**config.mk**
```make
export PLATFORM = ihp-sg13g2
export DESIGN_NAME = multicycle_ctrl_fsm_flat
export DESIGN_NICKNAME = d
export VERILOG_FILES = /design/src/rtl/multicycle_ctrl_fsm_if.sv /design/src/rtl/multicycle_ctrl_fsm.sv /design/src/flat_wrapper.sv
export SDC_FILE = /design/constraint.sdc
export NUM_CORES = 1
export LEC_CHECK = 0
export BUFFER_PORTS_ARGS = -buffer_cell sg13g2_buf_2
export CORE_UTILIZATION = 40
export CTS_BUF_LIST = sg13g2_buf_4 sg13g2_buf_8
export CTS_CLUSTER_DIAMETER = 60
export DETAILED_ROUTE_END_ITERATION = 7
export PLACE_DENSITY = 0.65
export SYNTH_ARGS = -nofsm -noshare
export SYNTH_HDL_FRONTEND = slang
export SYNTH_SLANG_ARGS = --single-unit
```
**constraint.sdc**
```tcl
create_clock -name clk -period 1.4 [get_ports clk]
set_input_delay 0.35 -clock clk [delete_from_list [all_inputs] [get_ports clk]]
set_output_delay 0.35 -clock clk [all_outputs]
set_load 0.005 [all_outputs]
```
**src/rtl/multicycle_ctrl_fsm_if.sv**
```systemverilog
// multicycle_ctrl_fsm_if: datapath/memory control bundle between the sequencer (master) and the datapath (slave)
interface multicycle_ctrl_fsm_if;
  logic [6:0] opcode;
  logic       zero;
  logic       mem_ready;
  logic       pc_write;
  logic [1:0] pc_src;
  logic       ir_write;
  logic       iord;
  logic       mem_read_en;
  logic       mem_write_en;
  logic       mem_to_reg;
  logic       reg_write_en;
  logic       alu_src;
  logic [1:0] alu_op;
  modport master (
    input  opcode, zero, mem_ready,
    output pc_write, pc_src, ir_write, iord, mem_read_en, mem_write_en,
           mem_to_reg, reg_write_en, alu_src, alu_op
  );
  modport slave (
    output opcode, zero, mem_ready,
    input  pc_write, pc_src, ir_write, iord, mem_read_en, mem_write_en,
           mem_to_reg, reg_write_en, alu_src, alu_op
  );
endinterface

```
**src/rtl/multicycle_ctrl_fsm.sv**
```systemverilog
// multicycle_ctrl_fsm: multi-cycle RV32I-subset sequencer sharing one memory port, with retire counter and bus timeout.
// Define CTRL_ILLEGAL_TRAP_EN to trap on unknown opcodes instead of treating them as NOPs.
module multicycle_ctrl_fsm #(
  parameter int MEM_TIMEOUT = 16,
  parameter int CNT_W       = 32
) (
  input  logic                 clk,
  input  logic                 rst_n,
  input  logic                 halt_req,
  multicycle_ctrl_fsm_if.master bus,
  output logic [2:0]           state,
  output logic                 retire,
  output logic [CNT_W-1:0]     instr_count,
  output logic                 bus_err
);
  localparam int WW = $clog2(MEM_TIMEOUT);
  localparam logic [2:0] S_IDLE = 3'd0, S_FETCH = 3'd1, S_DECODE = 3'd2, S_EXEC = 3'd3,
                         S_MEM = 3'd4, S_WB = 3'd5, S_HALT = 3'd6, S_TRAP = 3'd7;
  localparam logic [6:0] OP_R = 7'b0110011, OP_I = 7'b0010011, OP_LD = 7'b0000011,
                         OP_ST = 7'b0100011, OP_BR = 7'b1100011, OP_JAL = 7'b1101111;
`ifdef CTRL_ILLEGAL_TRAP_EN
  localparam logic [2:0] S_ILL = S_TRAP;
  localparam bit ILL_NOP = 1'b0;
`else
  localparam logic [2:0] S_ILL = S_FETCH;
  localparam bit ILL_NOP = 1'b1;
`endif
  logic [2:0]    state_nx;
  logic [6:0]    op;
  logic [WW-1:0] wait_cnt;
  logic          fresh, known, imm, halting, waiting, timeout, taken;
  assign known   = bus.opcode inside {OP_R, OP_I, OP_LD, OP_ST, OP_BR, OP_JAL};
  assign imm     = op inside {OP_I, OP_LD, OP_ST};
  assign taken   = op == OP_BR && bus.zero;
  // halt is only honoured on the first FETCH cycle, before any read is issued
  assign halting = state == S_FETCH && fresh && halt_req;
  assign waiting = (state == S_FETCH && !halting) || state == S_MEM;
  assign timeout = waiting && !bus.mem_ready && wait_cnt == WW'(MEM_TIMEOUT - 1);
  always_ff @(posedge clk or negedge rst_n)
    if (!rst_n) state <= S_IDLE;
    else state <= state_nx;
  always_comb begin
    state_nx = state;
    case (state)
      S_IDLE:   state_nx = S_FETCH;
      S_FETCH:  state_nx = halting || timeout ? S_HALT : bus.mem_ready ? S_DECODE : S_FETCH;
      S_DECODE: state_nx = known ? S_EXEC : S_ILL;
      S_EXEC:   state_nx = op inside {OP_R, OP_I} ? S_WB : op inside {OP_LD, OP_ST} ? S_MEM : S_FETCH;
      S_MEM:    state_nx = timeout ? S_HALT : !bus.mem_ready ? S_MEM : op == OP_LD ? S_WB : S_FETCH;
      S_WB:     state_nx = S_FETCH;
      S_HALT:   state_nx = !halt_req && !bus_err ? S_FETCH : S_HALT;
      S_TRAP:   state_nx = S_TRAP;
    endcase
  end
  always_ff @(posedge clk or negedge rst_n)
    if (!rst_n) begin
      op          <= '0;
      wait_cnt    <= '0;
      fresh       <= 1'b0;
      bus_err     <= 1'b0;
      instr_count <= '0;
    end else begin
      op          <= state == S_DECODE ? bus.opcode : op;
      wait_cnt    <= waiting && state_nx == state ? wait_cnt + 1'b1 : '0;
      fresh       <= state_nx == S_FETCH && state != S_FETCH;
      bus_err     <= bus_err | timeout;
      instr_count <= instr_count + CNT_W'(retire);
    end
  always_comb begin
    bus.pc_write     = 1'b0;
    bus.pc_src       = 2'b00;
    bus.ir_write     = 1'b0;
    bus.iord         = 1'b0;
    bus.mem_read_en  = 1'b0;
    bus.mem_write_en = 1'b0;
    bus.mem_to_reg   = 1'b0;
    bus.reg_write_en = 1'b0;
    bus.alu_src      = 1'b0;
    bus.alu_op       = 2'b00;
    retire           = 1'b0;
    case (state)
      S_FETCH: begin
        bus.mem_read_en = !halting;
        bus.ir_write    = !halting && bus.mem_ready;
        bus.pc_write    = !halting && bus.mem_ready;
      end
      S_DECODE: retire = !known && ILL_NOP;
      S_EXEC: begin
        bus.alu_src      = imm;
        bus.alu_op       = op == OP_BR ? 2'b10 : imm ? 2'b01 : 2'b00;
        bus.pc_write     = op == OP_JAL || taken;
        bus.pc_src       = op == OP_JAL ? 2'b10 : taken ? 2'b01 : 2'b00;
        bus.reg_write_en = op == OP_JAL;
        retire           = op inside {OP_BR, OP_JAL};
      end
      S_MEM: begin
        bus.iord         = 1'b1;
        bus.alu_src      = 1'b1;
        bus.alu_op       = 2'b01;
        bus.mem_read_en  = op == OP_LD;
        bus.mem_write_en = op != OP_LD;
        retire           = op != OP_LD && bus.mem_ready;
      end
      S_WB: begin
        bus.reg_write_en = 1'b1;
        bus.mem_to_reg   = op == OP_LD;
        retire           = 1'b1;
      end
      default: ;
    endcase
  end
endmodule

```
**src/flat_wrapper.sv**
```systemverilog
// flat-port wrapper written by rule: the top's interface ports become plain ports
module multicycle_ctrl_fsm_flat 
#(
  parameter int MEM_TIMEOUT = 16,
  parameter int CNT_W       = 32
)
  (clk, rst_n, halt_req, state, retire, instr_count, bus_err, bus_opcode, bus_zero, bus_mem_ready, bus_pc_write, bus_pc_src, bus_ir_write, bus_iord, bus_mem_read_en, bus_mem_write_en, bus_mem_to_reg, bus_reg_write_en, bus_alu_src, bus_alu_op);
  multicycle_ctrl_fsm_if bus_i ();
  input  logic clk;
  input  logic rst_n;
  input  logic halt_req;
  output logic [2:0] state;
  output logic retire;
  output logic [CNT_W-1:0] instr_count;
  output logic bus_err;
  input wire logic [$bits(bus_i.opcode)-1:0] bus_opcode;
  input wire logic [$bits(bus_i.zero)-1:0] bus_zero;
  input wire logic [$bits(bus_i.mem_ready)-1:0] bus_mem_ready;
  output wire logic [$bits(bus_i.pc_write)-1:0] bus_pc_write;
  output wire logic [$bits(bus_i.pc_src)-1:0] bus_pc_src;
  output wire logic [$bits(bus_i.ir_write)-1:0] bus_ir_write;
  output wire logic [$bits(bus_i.iord)-1:0] bus_iord;
  output wire logic [$bits(bus_i.mem_read_en)-1:0] bus_mem_read_en;
  output wire logic [$bits(bus_i.mem_write_en)-1:0] bus_mem_write_en;
  output wire logic [$bits(bus_i.mem_to_reg)-1:0] bus_mem_to_reg;
  output wire logic [$bits(bus_i.reg_write_en)-1:0] bus_reg_write_en;
  output wire logic [$bits(bus_i.alu_src)-1:0] bus_alu_src;
  output wire logic [$bits(bus_i.alu_op)-1:0] bus_alu_op;
  assign bus_i.opcode = bus_opcode;
  assign bus_i.zero = bus_zero;
  assign bus_i.mem_ready = bus_mem_ready;
  assign bus_pc_write = bus_i.pc_write;
  assign bus_pc_src = bus_i.pc_src;
  assign bus_ir_write = bus_i.ir_write;
  assign bus_iord = bus_i.iord;
  assign bus_mem_read_en = bus_i.mem_read_en;
  assign bus_mem_write_en = bus_i.mem_write_en;
  assign bus_mem_to_reg = bus_i.mem_to_reg;
  assign bus_reg_write_en = bus_i.reg_write_en;
  assign bus_alu_src = bus_i.alu_src;
  assign bus_alu_op = bus_i.alu_op;
  multicycle_ctrl_fsm #(.MEM_TIMEOUT(MEM_TIMEOUT), .CNT_W(CNT_W)) u_core (.clk(clk), .rst_n(rst_n), .halt_req(halt_req), .bus(bus_i), .state(state), .retire(retire), .instr_count(instr_count), .bus_err(bus_err));
endmodule
```
Word-level counts from Yosys, hierarchy flattened
Index checks and enable logic that the tools add are counted.
{"block": "totals", "ff_bits": 48, "in_bits": 12, "output_inout_bits": 49, "elab_cells": 85}
{"block": "classes", "addsub": 2, "eq_ne": 24, "mux": 26, "bitwise": 1, "reduce_logical": 26}
{"op": "adder 32 x 1 -> 32 bit", "count": 1}
{"op": "equality test 7 x 6 -> 1 bit, second input constant", "count": 4}
{"op": "equality test 7 bit, second input constant", "count": 4}
{"op": "two-way mux 3 bit", "count": 7}
{"op": "one-hot mux 3 bit (7 select lines)", "count": 1}
{"op": "equality test 7 x 2 -> 1 bit, second input constant", "count": 2}
{"op": "equality test 7 x 5 -> 1 bit, second input constant", "count": 2}
{"op": "equality test 3 bit, second input constant", "count": 4}
{"op": "logical AND 1 bit", "count": 11}
{"op": "two-way mux 2 bit", "count": 5}
{"op": "one-hot mux 1 bit (2 select lines)", "count": 4}
{"op": "inequality test 7 x 2 -> 1 bit, second input constant", "count": 1}
{"op": "equality test 3 x 1 -> 1 bit, second input constant", "count": 2}
{"op": "equality test 3 x 2 -> 1 bit, second input constant", "count": 2}
{"op": "two-way mux 1 bit", "count": 6}
{"op": "nonzero test 2 bit", "count": 3}
{"op": "nonzero test 6 bit", "count": 1}
{"op": "zero test 1 bit", "count": 5}
{"op": "adder 4 x 1 -> 4 bit, second input constant", "count": 1}
{"op": "equality test 4 bit, second input constant", "count": 1}
{"op": "two-way mux 4 bit", "count": 1}
{"op": "one-hot mux 1 bit (4 select lines)", "count": 1}
{"op": "one-hot mux 2 bit (2 select lines)", "count": 1}
{"op": "equality test 3 bit", "count": 1}
{"op": "6 further kinds", "count": 8}

Logic depth before layout (Yosys ltp)
Gate-level depths: netlist (run 1).
{"block": "depth", "depth_word": 14, "mapped_depth": 9, "mapped_depth_nobuf": 8}

Worst setup path before layout (run 1)
OpenSTA, ideal clock, no wires.
{"block": "synth_path", "path_type": "input to output", "from": "in bus_opcode[2]", "to": "out retire", "arrival_ps": 1052, "setup_slack_ps": -2, "stages": 6, "path_buffers": 1, "cell_sequence": "or2_1 > a221oi_1 > inv_1 > a221oi_1 > inv_1 > buf_2"}
{"block": "synth_between", "elab_chain_len": 4, "word_cells_on_any_way": 9, "cone_classes": "eq/ne: 6; mux: 1; reduce/logical: 2"}
{"element": "from (decl)", "line": "flat_wrapper.sv:16", "source": "input wire logic [$bits(bus_i.opcode)-1:0] bus_opcode;"}
{"element": "equality test 7 x 6 -> 1 bit (tied with other cells)", "line": "multicycle_ctrl_fsm.sv:32", "source": "assign known = bus.opcode inside {OP_R, OP_I, OP_LD, OP_ST, OP_BR, OP_JAL};"}
{"element": "nonzero test 6 bit (*)", "line": "multicycle_ctrl_fsm.sv:32"}
{"element": "zero test 1 bit (*)", "line": "multicycle_ctrl_fsm.sv:87", "source": "S_DECODE: retire = !known && ILL_NOP;"}
{"element": "one-hot mux 1 bit (4 select lines) (*)", "line": "multicycle_ctrl_fsm.sv:81", "source": "case (state)"}
{"element": "to (decl)", "line": "flat_wrapper.sv:13", "source": "output logic retire;"}
Mark *: on every way between the ends. The rest lies on a longest branch, timed or not.

Worst setup path after layout (run 1)
{"block": "layout_path", "from": "reg u_core.op[5]", "to": "out retire"}
{"block": "layout_between", "elab_chain_len": 3, "word_cells_on_any_way": 6, "cone_classes": "eq/ne: 3; mux: 1; reduce/logical: 2"}
{"element": "from (decl)", "line": "multicycle_ctrl_fsm.sv:29", "source": "logic [6:0] op;"}
{"element": "from (signal assigned)", "line": "multicycle_ctrl_fsm.sv:63", "source": "op <= state == S_DECODE ? bus.opcode : op;"}
{"element": "equality test 7 bit / inequality test 7 x 2 -> 1 bit (equally long branches)", "line": "multicycle_ctrl_fsm.sv:94, multicycle_ctrl_fsm.sv:102"}
{"element": "nonzero test 2 bit / logical AND 1 bit (equally long branches)", "line": "multicycle_ctrl_fsm.sv:94, multicycle_ctrl_fsm.sv:102"}
{"element": "one-hot mux 1 bit (4 select lines) (*)", "line": "multicycle_ctrl_fsm.sv:81"}
Marked as above.

==> results by stage, run 1 <==
Timing:
- The setup-violating endpoint count in the final report is 24.
- At the pin with the least slew margin, the transition time is ~0.27 ns.
- Headroom to the max-slew limit came out at 0.891.
- Setup repair after global routing could not meet its margin everywhere.
- The number of slew-limit violations in the final report is 0.
- After layout, the worst setup slack is -0.188 ns.
- The number of max-fanout violations in the final report is 0.
- The final period demand of the worst path is 1.59 ns.
- The number of failing hold endpoints at the final stage was 0.
- The final period utilization is 1.13.
- The worst-case clock skew is 0.00650 ns.
- For this run, the top clock speed supported by timing is 0.630 GHz.

Yosys:
- Of the synthesized area, sequential elements account for 0.548.
- Of the total synthesized cell area, the portion taken by AND, OR, NAND and NOR gates is 0.224.
- The synthesized netlist occupies a cell area of roughly 4300 µm².
- The count of state elements after synthesis is 48.
- The dominant synthesized flop cell is dfrbpq_1.
- For this run, the number of Yosys warnings is 1.
- The number of nets in the synthesized netlist is 245.
- The synthesized netlist cell count is 233.
- The synthesized netlist contains 28 unique library cells.
- The proportion of synthesized area in mux cells is 0.0296.
- The average instance area after synthesis is 18.4 µm².
- Of the total synthesized cell area, the portion taken by XOR and XNOR cells is 0.115.
- The combinational family with the most area after synthesis is simple AND/OR/NAND/NOR gates.
- The compound-cell area share of the yosys netlist was 0.0536.

Finish:
- The post-route non-filler standard cell count is 359.
- The total area of sequential cells is 2360 µm².
- In the final design database the tool counted ~370 nets.
- Relative to the synthesized area, the layout overhead comes to 30.5%.
- The filler cells instantiated in the layout total 623.
- The multi-input combinational cells in the finished layout cover a total of 1930 µm².
- The finished layout cell area is 5600 µm².
- The library cells used most frequently in the layout, excluding fill and tap cells, are 69 x buf_2, 47 x buf_1, 42 x dfrbpq_1.
- The antenna diode instance count is 0.
- The most common cell after layout, fill and taps aside is buf_2.
- The fraction of final layout cells with drive strength greater than 1 is 0.304.

Critical path:
- Data on the critical path is required at its endpoint by around 1.1 ns.
- The kind of capture point of the worst setup path is a primary output.
- The count of buffer and inverter cells on the critical path is 2.
- The critical path goes through or2_1 > or4_1 > and2_1 > a221oi_1 > inv_1 > buf_2.
- The critical-path maximum fanout is 3.
- The largest single stage delay on the critical path is approximately 0.22 ns.
- In this run the critical register-to-register path is launched from u_core.op[5].
- The critical path depth is 6.
- The critical path startpoint category is a flip-flop.
- In this run the worst setup path begins at u_core.op[5].
- The path type of the worst setup path is reg2out.
- For the worst flop-to-flop path, the logic depth is 12.
- The slowest library cell on the worst path is a221oi_1.
- For the worst setup path, the data arrival time is 1.24 ns.
- The family with the most delay on the worst path is simple AND/OR/NAND/NOR gates.

Die:
- The floorplan step set the die width to 139 µm.
- The top-level I/O count is between 60 and 70.
- The floorplan has 27 rows.
- The floorplan die area is 19,200 µm².
- The starting utilization of the core area is 0.408.
- The number of tapcells is 0.
- The die is ~140 µm tall.
- The core region area is 10,500 µm².

Place:
- The weighted congestion at the end of routability-driven global placement is between 0.5 and 0.6.
- At the placement stage, the worst setup path has a slack of -0.209 ns.
- The count of buffers added on input and output ports is 60.
- After detailed placement, the total cell area comes to between 5000 and 6000 µm².
- The post-DP HPWL is 6.28 mm.
- After detailed placement, the design holds a cell count of between 300 and 400.

Clock network:
- The TritonCTS clock tree is done.
- The number of buffers added by the clock tree synthesis step is 9.
- The tree is rooted in a buf_4.
- The clock transition at the registers of the reported paths is around 0.04 ns.
- In this run the deepest clock path goes through 2 buffers.
- The latest clock arrival within the worst-skew pair is 0.23 ns.
- The total clock sinks is 48.
- The count of hold-fix buffers inserted at cts is 0.
- The number of H-tree levels is 3.

Status:
- The run finished, with violations left.
- The final reports fail on negative setup slack.

Drt:
- Before antenna repair, the detailed router went through 4 iterations.
- The wire length reported by the detailed router is approximately 8.1 mm.
- The residual DRC count is 0.
- Dividing the detail-routed wire length by the instance count gives 22.5 µm.
- The via count of the routed design is 2,020.
- The remaining number of nets flagged by the antenna check after routing is 0.
- The via-per-instance ratio is 5.63.
- The initial DRC count is 81.

Power:
- The leakage power summed over all cells is ~330 nW.
- The maximum ir drop on the vdd rail is 7.64 mV.
- Dividing total power by cell area gives a power density of 729 nW/µm².

Global route:
- The via count of the first global-routing pass is around 2,000.
- The number of antenna violations at the first check in global routing is 0.
- The total overflow reported by the global router is 0.
- The first-pass GRT wire length is 12.3 mm.
- The overall track demand over capacity in global routing is 0.0562.
- The largest net degree at the start of global routing is 9.

Hold path:
- The type of the most critical hold path is reg2reg.
- The number of cells on the worst hold path is 1.
- The worst hold path begins at u_core.instr_count[31].

Run:
- The tool flagged a number of max-cap violations equal to 0.
==> worst reg2reg max path, delay by kind of cell (launching register included) <==
| kind | cells | stage delay (ns) |
|---|---|---|
| compound gates | 2 | 0.18 |
| buf+inv | 6 | 0.46 |
| xor+xnor | 1 | 0.14 |
| flops | 1 | 0.19 |
| simple gates | 3 | 0.39 |
==> metal layers <==
| layer | share of wire | vias up | wire, µm | track usage |
|---|---|---|---|---|
| Metal4 | 0.0093 | 0 | 75 | 0 |
| Metal1 | - | 1098 | - | - |
| Metal5 | 0 | - | 0 | 0 |
| Metal2 | 0.56 | 897 | 4570 | 0.145 |
| Metal3 | 0.43 | 25 | 3440 | 0.0869 |
==> timing repair <==
action / in CTS / in global routing
hold endpoints to repair: 0 / 0
setup buffers: 3 / 12
setup endpoints to repair: 29 / 38
pin swaps: 5 / 18
gates resized for setup: 8 / 30
==> synthesized netlist by cell type, types with 4 or more instances <==
library cell,n,share of area
o21ai_1,7,0.015
nand3_1,12,0.025
mux2_1,7,0.030
dfrbpq_1,48,0.55
or2_1,5,0.011
and4_1,4,0.014
nand2_1,22,0.037
nor2b_1,4,0.0084
a21o_1,7,0.021
nor3_1,9,0.019
nor4_1,7,0.018
and2_1,13,0.027
inv_1,15,0.019
xor2_1,8,0.027
xnor2_1,26,0.088
nor2_1,7,0.012
nand4_1,9,0.023
==> cells by family after synthesis <==
| kind of cell | after synthesis |
|---|---|
| buf+inv | 21 |
| mux | 7 |
| xor+xnor | 34 |
| simple gates | 102 |
| compound gates | 21 |
| flops | 48 |
==> cell type report <==
class,instances,share of cell area
Sequential cell,48,0.421
Multi-Input combinational cell,164,0.345
Clock buffer,9,0.0233
Inverter,15,0.0149
Timing Repair Buffer,123,0.196
==> power by group <==
group          internal (mW)  switching [mW]
clock network          0.236           0.273
logic                  0.684           0.610
registers               2.19          0.0882
total                   3.11           0.971
==> final timing paths <==
| kind | to | slack (ns) |
|---|---|---|
| setup / recovery | retire | -0.19 |
| hold / removal | u_core.instr_count[31] | 0.28 |
| setup reg to reg | u_core.instr_count[19] | -0.07 |
| hold reg to reg | u_core.instr_count[31] | 0.28 |
| max in group asynchronous | u_core.state[0] | 0.67 |
| min in group asynchronous | u_core.wait_cnt[0] | 0.37 |
==> stage by stage <==
step | hold WS (ns) | total power, mW | TNS (ns) | utilization
after floorplan | 0.264 | 2.84 | 0 | -
after global placement | 0.267 | 3.33 | -4.77 | 0.491
after detailed placement | 0.274 | 3.34 | -5.39 | 0.491
after CTS | 0.284 | 3.89 | -0.352 | 0.508
after global routing | 0.305 | 4.30 | -4.89 | 0.532
final | 0.283 | 4.09 | -0.895 | 0.532
==> flip-flops by register name, indices dropped and copies added, names as in the netlist <==
| signal | count |
|---|---|
| u_core.instr_count | 32 |
| u_core.op | 7 |
| u_core.wait_cnt | 4 |
| u_core.state | 3 |
| u_core.bus_err | 1 |
| u_core.fresh | 1 |
Note: power is estimated with default switching activity, not from simulation.
==> run 2: changes to the inputs <==
ABC_AREA = 1   (was default)
PLACE_DENSITY = 0.66   (was 0.65)
==> run 2 against run 1 <==
- the flow still finishes with violations (negative setup slack)
- sequential share of layout area down 2.6 points
- die area is 2.1% lower
- clock power grew 9.6%
- sequential power decreased by 21%
- flip-flop and latch count did not move
- register-to-register slack worse by 0.73 ns
- critical path depth increased by 16
- worst setup slack worse by 0.61 ns
- power is 41% lower
- clock-buffer cell count is the same
- critical endpoint is now u_core.instr_count[17]
- largest power group unchanged
==> results by stage, run 2 <==
Finish:
- The largest registers in the layout are u_core.instr_count x32, u_core.op x7, u_core.wait_cnt x4.
- The antenna diode instance count is 0 (unchanged).
- The register ranked first by flip-flop count is u_core.instr_count.
- Leaving out fill and tap cells, the most frequent cell in the layout is buf_1.
- The count of nets after finishing is 458 (+23%).
- The flip-flop count of the largest register after layout came to 32 (unchanged).
- The filler cell count was 578 (-7.2%).
- The layout overhead on the synthesized area is 42.8%.
- The fraction of final layout cells with drive strength greater than 1 is 0.297 (-0.00650).
- The finished layout cell area is 5960 µm² (+6.4%).
- The top cell types in the final layout, fill and taps aside, are 105 x buf_1, 77 x buf_2, 43 x dfrbpq_1.

Drt:
- The detailed-router iteration count before antenna repair is 4 (unchanged).
- The initial DRC count was 150 (+85%).
- The per-cell routed wire length is 19.3 µm (-14%).
- The remaining number of nets flagged by the antenna check after routing was 0 (unchanged).
- The wire length reported by the detailed router is 8.72 mm (+7.9%).
- The via-per-instance ratio is 4.99 (-11%).
- The residual DRC count is 0 (unchanged).
- The via count of the routed design is 2,250 (+11%).

Timing:
- The setup-violating endpoint count in the final report is 41 (+71%).
- The final worst hold slack is 0.278 ns (-0.00532 ns).
- The final period utilization came to 1.57 (+0.435).
- The post-layout worst setup margin is -0.797 ns (-0.609 ns).
- The worst-margin pin slew is 0.221 ns (-0.0511 ns).
- The maximum clock rate came to 0.455 GHz (-28%).
- Setup repair after global routing could not meet its margin everywhere.
- The worst-case headroom to the max-slew limit was 0.912 (+0.0204).
- The number of slew-limit violations in the final report came to 0 (unchanged).
- The number of max-fanout violations in the final report is 0 (unchanged).
- The final period demand of the worst path came to 2.20 ns (+0.609 ns).
- The number of failing hold endpoints at the final stage is 0 (unchanged).
- The worst-case clock skew is 0.00450 ns (-0.00200 ns).

Clock network:
- The clock tree root buffer cell is buf_4.
- The count of hold-fix buffers inserted at cts came to 0 (unchanged).
- The total clock sinks is 48 (unchanged).
- TritonCTS built the clock tree.
- The number of H-tree levels is 3 (unchanged).
- The latest clock arrival within the worst-skew pair is 0.24 ns (about the same).
- The clock transition at the registers of the reported paths is 0.05 ns (about the same).
- The number of buffers on the longest clock path was 2 (unchanged).
- The number of buffers added by the clock tree synthesis step is 9 (unchanged).

Hold path:
- The path class of the tightest hold or removal check is reg2reg.

Yosys:
- The cell area after synthesis is 4180 µm² (-2.7%).
- By instance count, the leading cell after synthesis is dfrbpq_1.
- The number of nets in the synthesized netlist was 265 (+8.2%).
- The proportion of synthesized chip area in sequential cells is 0.563 (+0.0155).
- By count the netlist is led by 48 x dfrbpq_1, 43 x nand2_1, 33 x inv_1.
- The count of state elements after synthesis is 48 (unchanged).
- The dominant synthesized flop cell is dfrbpq_1.
- The library cell with the largest summed area after synthesis is dfrbpq_1.
- After synthesis, the cell types taking the most area are dfrbpq_1 56%, nand2_1 7.5%, inv_1 4.3%, nor2_1 4.2%, nand3_1 3.9%.
- The number of warnings reported in the yosys synthesis log is 1 (unchanged).
- The synthesized netlist cell count is 253 (+8.6%).
- The share of the synthesized area in the top cell type is 0.563 (+0.0155).
- The average instance area after synthesis came to 16.5 µm² (-10%).
- The number of unique standard cell types used by synthesis is 24 (-14%).

Place:
- The area of placed instances came to 5370 µm² (+4.0%).
- The count of input and output buffers was 60 (unchanged).
- The post-DP HPWL came to 6.62 mm (+5.4%).
- The weighted congestion at the end of routability-driven global placement came to 0.487 (-3.4%).

Status:
- The checks that failed: negative setup slack.
- The flow ran to the end, but the final reports show violations.

Run:
- The number of max-cap violations came to 0 (unchanged).

Power:
- The maximum ir drop on the vdd rail was 4.82 mV (-37%).
- The fraction of power spent switching nets came to 0.141 (-0.0970).
- The switching power of the nets is 341 µW (-65%).
- The cell-internal power was 2.08 mW (-33%).
- The part of the power in the clock network is 0.230 (+0.105).
- The leakage power summed over all cells is 278 nW (-17%).
- The power density relative to cell area is 406 nW/µm² (-44%).
- The sequential share of power is 0.745 (+0.186).
- The combinational fraction of design power is 0.024 (-0.293).

Die:
- The floorplan die area came to 18,800 µm² (-2.1%).
- The top-level I/O count came to 61 (unchanged).
- The starting utilization of the core area is 0.418 (+0.00988).
- The vertical die dimension is 137 µm (-1.0%).
- The standard-cell row count is 26 (-3.7%).
- The core region area is 10,000 µm² (-5.0%).
- The number of tapcells is 0 (unchanged).
- The floorplan die width is 137 µm (-1.0%).

Critical path:
- The count of buffer and inverter cells on the critical path is 10 (+8).
- Traced cell by cell, the critical path runs through inv_4 > nand3_1 > nor2_2 > nand2_2 > nand2_2 > nor2_2 > nand3_1 > nand4_1 > buf_2 > nor3_2 > nand4_1 > nor3_2 > nand3_1 > buf_1 > buf_1 > buf_1 > buf_1 > buf_1 > buf_2 > buf_1 > buf_2 > xnor2_1.
- The slowest library cell on the worst path is dfrbpq_2.
- The worst stage delay on the critical path is 0.20 ns (-0.02 ns).
- The kind of capture point of the worst setup path is a flip-flop.
- The critical path startpoint category is a flip-flop.
- The critical path data arrival time came to 2.31 ns (+1.07 ns).
- The critical-path maximum fanout came to 3 (unchanged).
- Counting stages on the worst path, the most repeated cell is buf_1.
- The critical path is of the reg2reg type.
- The worst endpoint required time is 1.52 ns (+0.47 ns).
- Broken down by cell family, the worst path's largest delay share belongs to simple AND/OR/NAND/NOR gates.

Global route:
- The number of antenna violations at the first check in global routing is 0 (unchanged).
- The largest net degree at the start of global routing is 9 (unchanged).
- The total overflow reported by the global router came to 0 (unchanged).
- The first-pass GRT wire length came to 14.1 mm (+14%).
- The overall track demand over capacity in global routing came to 0.0652 (+0.00897).
- The via count of the first global-routing pass is 2,355 (+16%).
## run 2: changes by cell type after synthesis, moves of 5 or more
cell / change
nand2_1: +21
inv_1: +18
nor2_1: +17
xnor2_1: -16
and2_1: -9
a21oi_1: +8
a21o_1: -6
nand3_1: +6
nand4_1: -6
nor3_2: +5
or2_1: -5
## run 2: power groups by stage
stage	Combinational [mW]	Clock, mW	Sequential, mW
floorplan	0.00671	0	1.83
global placement	0.0547	0	1.83
detailed placement	0.0556	0	1.83
CTS	0.0600	0.573	1.81
global route	0.0662	0.632	1.80
finish	0.0594	0.558	1.81
## run 2: cells by family after synthesis
kind of cell,count (synthesis),synth area share
buffers and inverters,38,0.0526
AO/OA/AOI/OAI,21,0.0465
flip-flops,48,0.563
XOR/XNOR,21,0.0730
AND/OR/NAND/NOR,122,0.252
multiplexers,3,0.0130
## run 2: routing by layer
layer   routed length (µm)  vias to the layer above  track usage
Metal5                   0                        -            0
Metal4                 173                        0      0.00196
Metal3                3530                       35       0.0957
Metal2                5020                      971        0.173
Metal1                   -                     1244            -
## run 2: final cells by class
cell class                 instances  area [µm²]  area share
sequential                        48        2360       0.396
multi-input combinational        167        1720       0.288
timing repair buffer             184        1510       0.253
inverter                          36         207      0.0347
clock buffer                       9         131      0.0219
clock inverter                     7        38.1     0.00639
## run 2: what timing repair did
item | in CTS | in global routing
pin swaps | 5 | 11
resized for setup | 17 | 28
setup endpoints to repair | 40 | 44
setup buffers | 26 | 17
## run 2: worst paths after layout
kind,cells past startpoint,startpoint,slack (ns),end
worst max-delay path,22,u_core.state[2],-0.80,u_core.instr_count[17]
worst min-delay path,1,u_core.wait_cnt[0],0.28,u_core.wait_cnt[0]
worst max register to register,22,u_core.state[2],-0.80,u_core.instr_count[17]
worst min register to register,1,u_core.wait_cnt[0],0.28,u_core.wait_cnt[0]
max in group asynchronous,3,rst_n,0.65,u_core.instr_count[18]
min in group asynchronous,1,rst_n,0.33,u_core.fresh
## run 2: stage by stage
stage | instances | power (mW) | utilization | TNS [ns] | setup slack, ns
global route | 451 | 2.50 | 0.596 | -19.63 | -0.968
finish | 451 | 2.42 | 0.596 | -12.42 | -0.797
CTS | 438 | 2.44 | 0.578 | -11.90 | -0.711
detailed placement | 398 | 1.89 | 0.537 | -13.46 | -0.794
global placement | 398 | 1.89 | 0.537 | -11.48 | -0.727
floorplan | 253 | 1.84 | - | -13.76 | -0.979
